<file path="src/rtl/alu_op_sequencer.sv">
// alu_op_sequencer: accepts one ALU request at a time, holds the operands on the
// ALU for SETTLE cycles, captures the ALU outputs and presents them as a response.
// Op codes above MAX_OP skip the ALU and return an error response immediately.
module alu_op_sequencer #(
  parameter int unsigned SETTLE = 1,
  parameter int unsigned MAX_OP = 8
) (
  input  logic       clk,
  input  logic       rst_n,
  input  logic       req_valid,
  output logic       req_ready,
  input  logic [7:0] req_a,
  input  logic [7:0] req_b,
  input  logic [3:0] req_op,
  output logic [7:0] alu_a,
  output logic [7:0] alu_b,
  output logic [3:0] alu_fsel,
  input  logic [7:0] alu_result,
  input  logic [7:0] alu_mul_high,
  input  logic [3:0] alu_sreg,
  output logic       rsp_valid,
  input  logic       rsp_ready,
  output logic [7:0] rsp_result,
  output logic [7:0] rsp_mul_high,
  output logic [3:0] rsp_sreg,
  output logic       rsp_err,
  output logic [7:0] op_count
);

  localparam int unsigned DW  = 8;
  localparam int unsigned OPW = 4;
  localparam int unsigned SW  = 4;
  localparam int unsigned CW  = 4;
  localparam logic [CW-1:0] SETTLE_LD = CW'(SETTLE - 1);

  typedef enum logic [1:0] {
    S_IDLE = 2'd0,
    S_EXEC = 2'd1,
    S_RESP = 2'd2
  } state_t;

  state_t          state;
  state_t          state_nxt;
  logic [CW-1:0]   cnt;
  logic [CW-1:0]   cnt_nxt;
  logic            req_ready_nxt;
  logic            rsp_valid_nxt;
  logic [DW-1:0]   alu_a_nxt;
  logic [DW-1:0]   alu_b_nxt;
  logic [OPW-1:0]  alu_fsel_nxt;
  logic [DW-1:0]   rsp_result_nxt;
  logic [DW-1:0]   rsp_mul_high_nxt;
  logic [SW-1:0]   rsp_sreg_nxt;
  logic            rsp_err_nxt;
  logic [DW-1:0]   op_count_nxt;

  logic accept_c;
  logic op_legal_c;
  logic settled_c;

  assign accept_c   = req_valid && req_ready;
  assign op_legal_c = (32'(req_op) <= MAX_OP);
  assign settled_c  = (cnt == CW'(0));

  // State and output registers
  always_ff @(posedge clk or negedge rst_n) begin
    if (!rst_n) begin
      state        <= S_IDLE;
      cnt          <= '0;
      req_ready    <= 1'b1;
      rsp_valid    <= 1'b0;
      alu_a        <= '0;
      alu_b        <= '0;
      alu_fsel     <= '0;
      rsp_result   <= '0;
      rsp_mul_high <= '0;
      rsp_sreg     <= '0;
      rsp_err      <= 1'b0;
      op_count     <= '0;
    end else begin
      state        <= state_nxt;
      cnt          <= cnt_nxt;
      req_ready    <= req_ready_nxt;
      rsp_valid    <= rsp_valid_nxt;
      alu_a        <= alu_a_nxt;
      alu_b        <= alu_b_nxt;
      alu_fsel     <= alu_fsel_nxt;
      rsp_result   <= rsp_result_nxt;
      rsp_mul_high <= rsp_mul_high_nxt;
      rsp_sreg     <= rsp_sreg_nxt;
      rsp_err      <= rsp_err_nxt;
      op_count     <= op_count_nxt;
    end
  end

  // Next-state decode
  always_comb begin
    state_nxt = state;
    case (state)
      S_IDLE: begin
        if (accept_c) begin
          state_nxt = op_legal_c ? S_EXEC : S_RESP;
        end
      end
      S_EXEC: begin
        if (settled_c) begin
          state_nxt = S_RESP;
        end
      end
      S_RESP: begin
        if (rsp_ready) begin
          state_nxt = S_IDLE;
        end
      end
      default: state_nxt = S_IDLE;
    endcase
  end

  // Next values of the registered outputs; handshake flags follow the next state
  always_comb begin
    cnt_nxt          = cnt;
    alu_a_nxt        = alu_a;
    alu_b_nxt        = alu_b;
    alu_fsel_nxt     = alu_fsel;
    rsp_result_nxt   = rsp_result;
    rsp_mul_high_nxt = rsp_mul_high;
    rsp_sreg_nxt     = rsp_sreg;
    rsp_err_nxt      = rsp_err;
    op_count_nxt     = op_count;
    req_ready_nxt    = (state_nxt == S_IDLE);
    rsp_valid_nxt    = (state_nxt == S_RESP);
    case (state)
      S_IDLE: begin
        if (accept_c) begin
          alu_a_nxt = req_a;
          alu_b_nxt = req_b;
          if (op_legal_c) begin
            alu_fsel_nxt = req_op;
            cnt_nxt      = SETTLE_LD;
          end else begin
            // Illegal code never reaches the ALU; answer with a zeroed error response
            alu_fsel_nxt     = '0;
            rsp_result_nxt   = '0;
            rsp_mul_high_nxt = '0;
            rsp_sreg_nxt     = '0;
            rsp_err_nxt      = 1'b1;
          end
        end
      end
      S_EXEC: begin
        if (settled_c) begin
          rsp_result_nxt   = alu_result;
          rsp_mul_high_nxt = alu_mul_high;
          rsp_sreg_nxt     = alu_sreg;
          rsp_err_nxt      = 1'b0;
        end else begin
          cnt_nxt = cnt - CW'(1);
        end
      end
      S_RESP: begin
        if (rsp_ready) begin
          op_count_nxt = op_count + DW'(1);
        end
      end
      default: begin
        cnt_nxt = '0;
      end
    endcase
  end

endmodule
</file>
<file path="config.mk">
export PLATFORM = ihp-sg13g2
export DESIGN_NAME = alu_op_sequencer
export DESIGN_NICKNAME = d
export VERILOG_FILES = /design/src/rtl/alu_op_sequencer.sv
export SDC_FILE = /design/constraint.sdc
export NUM_CORES = 1
export LEC_CHECK = 0
export ABC_AREA = 1
export BUFFER_PORTS_ARGS = -buffer_cell sg13g2_buf_4
export CAP_MARGIN = 10
export CORE_MARGIN = 24
export CORE_UTILIZATION = 40
export CTS_BUF_LIST = sg13g2_buf_8
export DETAILED_ROUTE_END_ITERATION = 6
export GPL_TIMING_DRIVEN = 0
export HOLD_SLACK_MARGIN = 0.15
export PLACE_DENSITY = 0.69
export SLEW_MARGIN = 10
export SYNTH_ARGS = -nofsm -noshare
export SYNTH_HDL_FRONTEND = slang
export SYNTH_SLANG_ARGS = --single-unit
</file>
<file path="constraint.sdc">
create_clock -name clk -period 1.1 [get_ports clk]
set_input_delay 0.165 -clock clk [delete_from_list [all_inputs] [get_ports clk]]
set_output_delay 0.165 -clock clk [all_outputs]
set_load 0.01 [all_outputs]
</file>
==> results.md, run 1 <==
* Routed WL at 9.821 mm
* Clk root buf: buf_8
* Commonest non-fill, non-tap cells in the layout: buf_4 (96), nand2_1 (57), dfrbpq_1 (52)
* XOR/XNOR Fraction of Synth Area at 0.01621
* Width of the die at 153.8 um
* Row count at 27
* P_leak at ~320 nW
* Clock Latency Late Sink at 170 ps
* Initial antenna violation count at 0
* Final setup viols at 0
* VDD IR max at 13.72 mV
* PD cells at between 1000 and 1500 nW/um^2
* Post-Syn Area at 4476 sq um
* Die Span Y at 153.8 um
* Gr ovfl total at 0
* Total internal power at between 6 and 7 mW
* Antenna diodes at 0
* H-tree levels at 3
* Place WS at -138.4 ps
* Post-synth top area cell: dfrbpq_1
* Top cells by area, synth: dfrbpq_1 (61%), nand2_1 (9.4%), mux2_1 (6.5%)
* Post-Layout Cell Count at between 300 and 400
* Commonest non-fill, non-tap cell in the layout: buf_4
* Max-cap viol count at 0
* Tap Count at 0
* Worst setup slack after layout at 62.39 ps
* Net Sw Power at 1.893 mW
* Clock sinks at 56
* Slew margin rel. at 0.8966
* Min-delay worst type: in -> reg
* Drt first pass iters at 4
* WS Path Type: reg -> reg
* Initial core utilization at 0.4153
* Flop pwr share at 0.537
* CTS tree: done
* Vias/cell at 5.151
* Worst EP arrival at 1090 ps
* Nets at 431
* Placer Congestion at about 0.54
* DR WL/cell at 25.51 um
* Top-area cell type share of the netlist area at 0.6129
* Mapped Nets at ~290
* Final ANT Viol Nets at 0
* Pins Over Slew Limit at 0
* Metal4 WL at 41 um
* DRC viols at 0
* Cts bufs inserted at 9
* Cell count after synthesis at 244
* Global Route Usage Sum at 0.05675
* Post-synthesis compound-gate area fraction at 0.02229
* Final Hold Vio Count at 0
* Simple-Gate Fraction of Synth Area at 0.2343
* Yosys Warn Count at 1
* Worst EP required at 1160 ps
* Clock share of power at 0.132
* Final Skew at 2.113 ps
* P&R area growth vs syn at 43.01%
* Switching Share at 0.2373
* Placed Cells at 358
* Clock buffer depth at 2
* Combinational group share of total power at 0.330
* Vias in the first global route at 2185
* Metal2 WL at 4.919 mm
* Count of cell types in the netlist at 22
* Tmin final at 1038 ps
* Final HPWL DP at 7.865 mm
* Synth Register Bits at 56
* Largest net degree at the start of global routing at 9
* WL Metal3 at 4.860 mm
* Pins over their fanout limit at 0
* Post-route setup TNS at 0 ps
* Crit path launch type: flip-flop
* Core Util, Final at 0.5939
* First-pass GRT wire length at 14.76 mm
* Fraction of layout cells with a size suffix above 1 at 0.3506
* Post-synthesis mux area share at 0.06486
* IO Pins at 95
* Clock-pin slew on the worst setup and hold paths at 30 ps
* Post-CTS Hold Buffers at 0
* Post-synthesis sequential area ratio at 0.6129
* Worst-Margin Slew at 259.3 ps
* Core box area at 10780 sq um
* Die area at 23650 sq um
* F_max at roughly 960 MHz
* CP Capture Type: flip-flop
* Iter 0 DRT Violations at 83
* Combinational family with the most area after synthesis: simple AND/OR/NAND/NOR gates
* Outcome: completed
* Vias at around 2000
* Port bufs at 94
* Final period utilization at 0.9433
* Post-Syn Area per Cell at 18.34 sq um
* CP max FO at 8
==> registers in the layout, indices dropped and copies added (netlist names) <==
| name | count |
|---|---|
| alu_b | 8 |
| req_ready | 1 |
| rsp_err | 1 |
| cnt | 4 |
| rsp_mul_high | 8 |
| op_count | 8 |
| rsp_valid | 1 |
| rsp_sreg | 4 |
| alu_fsel | 4 |
| rsp_result | 8 |
| alu_a | 8 |
| state | 1 |
==> path summary, 6_finish.rpt <==
kind                            from          end  slack [ps]  cells after the start
max                        rsp_valid     alu_a[1]          60                      6
min                        req_op[2]  alu_fsel[2]         170                      3
max reg2reg                rsp_valid     alu_a[1]          60                      6
min reg2reg                   cnt[3]       cnt[3]         280                      2
max in group asynchronous      rst_n     alu_a[5]         360                      4
min in group asynchronous      rst_n    req_ready         370                      2
==> power groups by stage <==
stage               Combinational, mW  Sequential, mW  Clock [mW]
CTS                              2.55            4.29        1.09
global placement                 2.38            4.28           0
finish                           2.64            4.29        1.05
global route                     2.89            4.36        1.16
floorplan                       0.949            4.39           0
detailed placement               2.48            4.30           0
==> per-layer routing <==
layer	vias up	part of all wire	track usage
Metal5	-	0	0
Metal4	0	0.0042	0
Metal3	10	0.49	0.1007
Metal2	866	0.50	0.1290
Metal1	1107	-	-
==> per-stage QoR <==
| step | cell area (sq um) | power, mW | hold slack [ps] |
|---|---|---|---|
| 6_report | 6401 | 7.977 | 166.6 |
| 5_1_grt | 6401 | 8.413 | 162.8 |
| 4_1_cts | 6263 | 7.926 | 157.4 |
| 3_5_place_dp | 5986 | 6.787 | 269.5 |
| 3_3_place_gp | 5841 | 6.664 | 256.2 |
| 2_1_floorplan | 4476 | 5.334 | 246.5 |
==> cells by family (layout without fill, tap and decap cells) <==
group	count (synthesis)	after routing
xor gates and xnor gates	5	5
buffers and inverters	30	171
muxes	16	16
and+or+nand+nor	126	126
DFF	56	56
AOI/OAI and AO/OA	11	11
==> cells in the mapped netlist <==
cell type and instances:
nand2b_1 1, a21oi_1 4, nor2_1 8, nor3_2 2
nor2_2 1, xor2_1 2, nand2b_2 1, nor2b_1 23
dfrbpq_1 56, mux2_1 16, inv_1 18, buf_4 3
nand2_1 58, nand3_1 27, buf_1 2, o21ai_1 7
and2_1 1, xnor2_1 3, nor3_1 2, buf_2 6
inv_4 1, nand2_2 2
==> layout make-up <==
class / instances / area (sq um)
fillers: 587 / 4376
inverters: 19 / 108.9
flip-flops and latches: 56 / 2751
clock buffers: 9 / 212.3
plain buffers: 11 / 121.6
repair buffers: 132 / 1686
multi-input cells: 158 / 1522
==> worst max-delay path: stages (launching register included) <==
cell and delay, ps:
dfrbpq_2 200, nor3_2 80, and2_1 120, buf_8 80, buf_2 90, buf_2 150, mux2_1 190
==> timing repair <==
item / in CTS / in global routing
pin swaps: 0 / 6
gates resized for setup: 11 / 10
setup endpoints to repair: 30 / 29
setup buffers: 4 / 15
Note: power is estimated with default switching activity, not from simulation.
==> run 2: changes to the inputs <==
--- a/config.mk
+++ b/config.mk
@@ -6,15 +6,15 @@
 export NUM_CORES = 1
 export LEC_CHECK = 0
 export ABC_AREA = 1
-export BUFFER_PORTS_ARGS = -buffer_cell sg13g2_buf_4
 export CAP_MARGIN = 10
 export CORE_MARGIN = 24
 export CORE_UTILIZATION = 40
 export CTS_BUF_LIST = sg13g2_buf_8
 export DETAILED_ROUTE_END_ITERATION = 6
+export DONT_BUFFER_PORTS = 1
 export GPL_TIMING_DRIVEN = 0
 export HOLD_SLACK_MARGIN = 0.15
-export PLACE_DENSITY = 0.69
+export PLACE_DENSITY = 0.59
 export SLEW_MARGIN = 10
 export SYNTH_ARGS = -nofsm -noshare
 export SYNTH_HDL_FRONTEND = slang
==> results.md, run 2 (synthesis gave the netlist of run 1 again) <==
* Outcome: complete, but fails checks
* Failing checks: max-fanout violations
* P_leak at 355.2 nW (+11%)
* IO Pins at 95 (unchanged)
* First-pass GRT wire length at 14.12 mm (-4.3%)
* Vias at 1829 (-7.8%)
* Largest stage delay, worst path at 220 ps (+20 ps)
* Crit path launch type: flip-flop
* Tap Count at 0 (unchanged)
* Final setup viols at 0 (unchanged)
* WS Path Type: reg -> reg
* Clock buffer depth at 2 (unchanged)
* Iter 0 DRT Violations at 52 (-37%)
* Min-delay worst type: in -> reg
* Initial core utilization at 0.4153 (unchanged)
* Width of the die at 153.8 um (unchanged)
* H-tree levels at 3 (unchanged)
* F_max at 938.2 MHz (-2.6%)
* Die area at 23650 sq um (unchanged)
* Design area at 5900 sq um (-7.8%)
* Port bufs at 0 (-100%)
* RSZ-0062 raised after global routing: yes
* Slew margin rel. at 0.7551 (-0.1415)
* Vias in the first global route at 1881 (-14%)
* Routed WL at 9.690 mm (-1.3%)
* Cts bufs inserted at 9 (unchanged)
* Worst EP arrival at 1120 ps (+30 ps)
* CP Capture Type: flip-flop
* Row count at 27 (unchanged)
* Core Util, Final at 0.5475 (-0.04646)
* Total power at 7.325 mW (-8.2%)
* Global Route Usage Sum at 0.05541 (-0.001341)
* Final HPWL DP at 6.855 mm (-13%)
* DR WL/cell at 29.72 um (+17%)
* Vias/cell at 5.610 (+8.9%)
* Final period utilization at 0.9689 (+0.02564)
* Final Skew at 1.408 ps (-0.7047 ps)
* Die Span Y at 153.8 um (unchanged)
* Worst-Margin Slew at 614.1 ps (+354.8 ps)
* Clock Latency Late Sink at 170 ps (about the same)
* Clock sinks at 56 (unchanged)
* Final ANT Viol Nets at 0 (unchanged)
* DRC viols at 0 (unchanged)
* WL Metal3 at 4.568 mm (-6.0%)
* PD cells at 1241 nW/um^2 (-0.38%)
* Metal2 WL at 5.020 mm (+2.1%)
* Hold WS at 157.8 ps (-8.729 ps)
* Placer Congestion at 0.5369 (-0.74%)
* CP dominant cell by count: buf_8
* CP max FO at 8 (unchanged)
* Core box area at 10780 sq um (unchanged)
* Gr ovfl total at 0 (unchanged)
* Antenna diodes at 0 (unchanged)
* Pins over their fanout limit at 2 (+2)
* Initial antenna violation count at 0 (unchanged)
* Slowest cell on the critical path: dfrbpq_2
* Crit path cell chain: nor3_2, and2_1, buf_8, nand2b_2, buf_2, buf_8, buf_16, nand3_1, nand2_1
* Pins Over Slew Limit at 0 (unchanged)
* Drt first pass iters at 4 (unchanged)
* Clock-pin slew on the worst setup and hold paths at 30 ps (about the same)
* Final Hold Vio Count at 0 (unchanged)
* Clk root buf: buf_8
* Tmin final at 1066 ps (+28.21 ps)
* Max-cap viol count at 0 (unchanged)
* Commonest non-fill, non-tap cell in the layout: dfrbpq_1
* Metal4 WL at 101 um (+150%)
* P&R area growth vs syn at 31.82%
* VDD IR max at 11.41 mV (-17%)
* Largest net degree at the start of global routing at 57 (+48)
* Nets at 372 (-14%)
* Commonest non-fill, non-tap cells in the layout: dfrbpq_1 (54), nand2_1 (45), dlygate4sd3_1 (42)
* Fraction of layout cells with a size suffix above 1 at 0.1656 (-0.1850)
* Post-DP Area at 4549 sq um (-24%)
* Worst EP required at 1160 ps (about the same)
* CTS tree: done
## run 2: final timing paths
kind,start,endpoint,slack (ps),cells past startpoint
max,rsp_valid,rsp_mul_high[3],30,9
min,alu_result[4],rsp_result[4],160,3
max reg2reg,rsp_valid,rsp_mul_high[3],30,9
min reg2reg,cnt[3],cnt[3],290,2
max in group asynchronous,rst_n,op_count[6],50,1
min in group asynchronous,rst_n,rsp_sreg[1],190,1
## run 2: metrics by stage
step / setup WS [ps] / std cells / setup TNS, ps
after floorplan: 134.8 / 244 / 0
after global placement: 10.26 / 244 / 0
after detailed placement: -197.0 / 254 / -4298
after CTS: 3.176 / 311 / 0
after global routing: -42.11 / 326 / -517.7
final: 34.18 / 326 / 0
## run 2: critical path, delay by kind of cell (launching register included)
kind                   cells  cell delay, ps
and+or+nand+nor            5             400
DFF                        1             220
buffers and inverters      4             330
## run 2: layer usage
layer | vias to the layer above | global-route usage | share of wire
Metal3 | 20 | 0.09169 | 0.47
Metal5 | - | 0 | 0
Metal1 | 999 | - | -
Metal4 | 0 | 0.001342 | 0.010
Metal2 | 810 | 0.1332 | 0.52
## run 2: power by group
part           total [mW]  internal [mW]  switching [mW]
logic                1.71          0.971           0.741
registers            4.55           3.95           0.594
clock network        1.07          0.602           0.463
total                7.32           5.53            1.80
## run 2: final cells by class
type                       instances  area, sq um
buffer                            10        145.2
fill                             562         4877
clock buffer                       9        212.3
timing repair buffer              74         1121
sequential                        56         2747
inverter                          19        108.9
multi-input combinational        158         1566
## run 2: timing repair
action                                 CTS  global route
endpoints found under the hold margin   93            34
setup endpoints to repair               32            37
resized for setup                       12            34
pin swaps                                2             9
setup buffers                            8            13
hold buffers                            40             3
==> run 3: changes to the inputs <==
==> constraint.sdc (replaced) <==
create_clock -name clk -period 1.1 [get_ports clk]
set_input_delay 0.165 -clock clk [delete_from_list [all_inputs] [get_ports clk]]
set_output_delay 0.165 -clock clk [all_outputs]
set_load 0.1 [all_outputs]
==> results.md, run 3 (synthesis gave the netlist of run 1 again) <==
* Outcome: complete, but fails checks
* Failing checks: negative setup slack
* Clock Latency Late Sink at 170 ps (about the same)
* Clock-pin slew on the worst setup and hold paths at 30 ps (about the same)
* Final setup viols at 36 (+36)
* Clk root buf: buf_8
* CP max FO at 8 (unchanged)
* P&R area growth vs syn at 31.58%
* Fraction of layout cells with a size suffix above 1 at 0.2291 (+0.06346)
* First-pass GRT wire length at 14.46 mm (+2.4%)
* Post-DP Area at 4556 sq um (+0.16%)
* Initial core utilization at 0.4153 (unchanged)
* P_leak at 357.1 nW (+0.55%)
* Pins over their fanout limit at 0 (-2)
* Port bufs at 0 (unchanged)
* Tmin final at 1190 ps (+124.0 ps)
* Hold WS at 91.62 ps (-66.21 ps)
* DR WL/cell at 30.25 um (+1.8%)
* Die area at 23650 sq um (unchanged)
* CP delay by family, top: buffers and inverters
* Crit path cell chain: nor3_2, and2_1, buf_8, buf_1, buf_8, buf_8, mux2_1
* DRC viols at 0 (unchanged)
* Routed WL at 9.771 mm (+0.84%)
* Place WS at -279.5 ps (-82.58 ps)
* Max-cap viol count at 0 (unchanged)
* RR Startpoint: rsp_valid
* Crit path launch type: flip-flop
* Nets at 362 (-2.7%)
* Final ANT Viol Nets at 0 (unchanged)
* Width of the die at 153.8 um (unchanged)
* Global Route Usage Sum at 0.05633 (+0.0009221)
* Final Hold Vio Count at 0 (unchanged)
* Worst EP arrival at 1240 ps (+120 ps)
* Min-delay worst type: in -> async
* PD cells at 1699 nW/um^2 (+37%)
* Worst EP required at 1150 ps (about the same)
* Row count at 27 (unchanged)
* H-tree levels at 3 (unchanged)
* Crit path depth at 7 (-2)
* Commonest non-fill, non-tap cell in the layout: dfrbpq_1
* Worst setup slack after layout at -89.78 ps (-124.0 ps)
* Slowest cell on the critical path: dfrbpq_2
* WS Path Type: reg -> reg
* Commonest non-fill, non-tap cells in the layout: dfrbpq_1 (51), dlygate4sd3_1 (39), nand2_1 (33)
* Antenna diodes at 0 (unchanged)
* Pins Over Slew Limit at 0 (unchanged)
* F_max at 840.5 MHz (-10%)
* Die Span Y at 153.8 um (unchanged)
* Clock sinks at 56 (unchanged)
* Vias at 1803 (-1.4%)
* Design area at 5890 sq um (-0.18%)
* Drt first pass iters at 4 (unchanged)
* Gr ovfl total at 0 (unchanged)
* Final HPWL DP at 6.797 mm (-0.84%)
* Vias in the first global route at 1947 (+3.5%)
* Placer Congestion at 0.5373 (about the same)
* VDD IR max at 15.17 mV (+33%)
* Slew margin rel. at 0.7937 (+0.03863)
* Core box area at 10780 sq um (unchanged)
* Tap Count at 0 (unchanged)
* Worst-Margin Slew at 517.2 ps (-96.85 ps)
* Largest stage delay, worst path at 320 ps (+100 ps)
* RSZ-0062 raised after global routing: yes
* CP dominant cell by count: buf_8
* Iter 0 DRT Violations at 56 (+7.7%)
* Final period utilization at 1.082 (+0.1127)
* R2R cell count at 7 (-2)
* Buffers & Inverters on Critical Path at 4 (unchanged)
* CP Capture Type: flip-flop
* IO Pins at 95 (unchanged)
* Initial antenna violation count at 0 (unchanged)
* Total power at 10.01 mW (+37%)
* Vias/cell at 5.582 (-0.51%)
* Core Util, Final at 0.5465 (-0.001010)
* Largest net degree at the start of global routing at 57 (unchanged)
* CTS tree: done
* Final Skew at 2.176 ps (+0.7682 ps)
* Clock buffer depth at 2 (unchanged)
* Cts bufs inserted at 9 (unchanged)
* Crit. Startpoint: rsp_valid
-- run 3: cell types whose count changed in the layout (fill, tap and decap cells not counted), sizes merged --
cell,delta
buf,-7
inv,+7
dlygate4sd3,-3
-- run 3: worst reg2reg max path, stage by stage, from the launching register on --
cell	delay (ps)
dfrbpq_2	320
nor3_2	120
and2_1	130
buf_8	80
buf_1	100
buf_8	90
buf_8	70
mux2_1	150
-- run 3: worst paths after layout --
path	endpoint	slack [ps]
worst max-delay path	alu_a[7]	-90
worst min-delay path	rsp_sreg[0]	90
worst max register to register	alu_a[7]	-90
worst min register to register	cnt[3]	270
max in group asynchronous	state[0]	970
min in group clk	rsp_sreg[2]	160
-- run 3: per-stage QoR --
| stage | std cells | TNS (ps) |
|---|---|---|
| 2_1_floorplan | 244 | -35.07 |
| 3_3_place_gp | 244 | -2789 |
| 3_5_place_dp | 254 | -7665 |
| 4_1_cts | 319 | -1662 |
| 5_1_grt | 323 | -5873 |
| 6_report | 323 | -2274 |
-- run 3: area by class of cell --
cell class / count / area, sq um
clock buffers: 9 / 212.3
repair buffers: 63 / 987.0
fillers: 565 / 4888
clock inverters: 7 / 38.10
plain buffers: 11 / 168.7
inverters: 19 / 108.9
flip-flops and latches: 56 / 2752
multi-input cells: 158 / 1622
-- run 3: routing by layer --
| layer | vias up | global-route usage | wire (um) |
|---|---|---|---|
| Metal5 | - | 0 | 0 |
| Metal4 | 0 | 0 | 129 |
| Metal2 | 808 | 0.1342 | 5016 |
| Metal1 | 975 | - | - |
| Metal3 | 20 | 0.09524 | 4625 |
-- run 3: repair_timing --
action,4_1_cts,5_1_grt
pin swaps,4,0
endpoints found under the setup margin,38,47
hold buffers,38,1
gates cloned,0,0
setup buffers,11,4
gates resized for setup,41,23
hold endpoints to repair,90,57
-- run 3: power by group --
group,switching (mW),internal (mW)
clock network,0.483,0.622
logic,0.801,1.04
registers,3.10,3.96
total,4.38,5.62
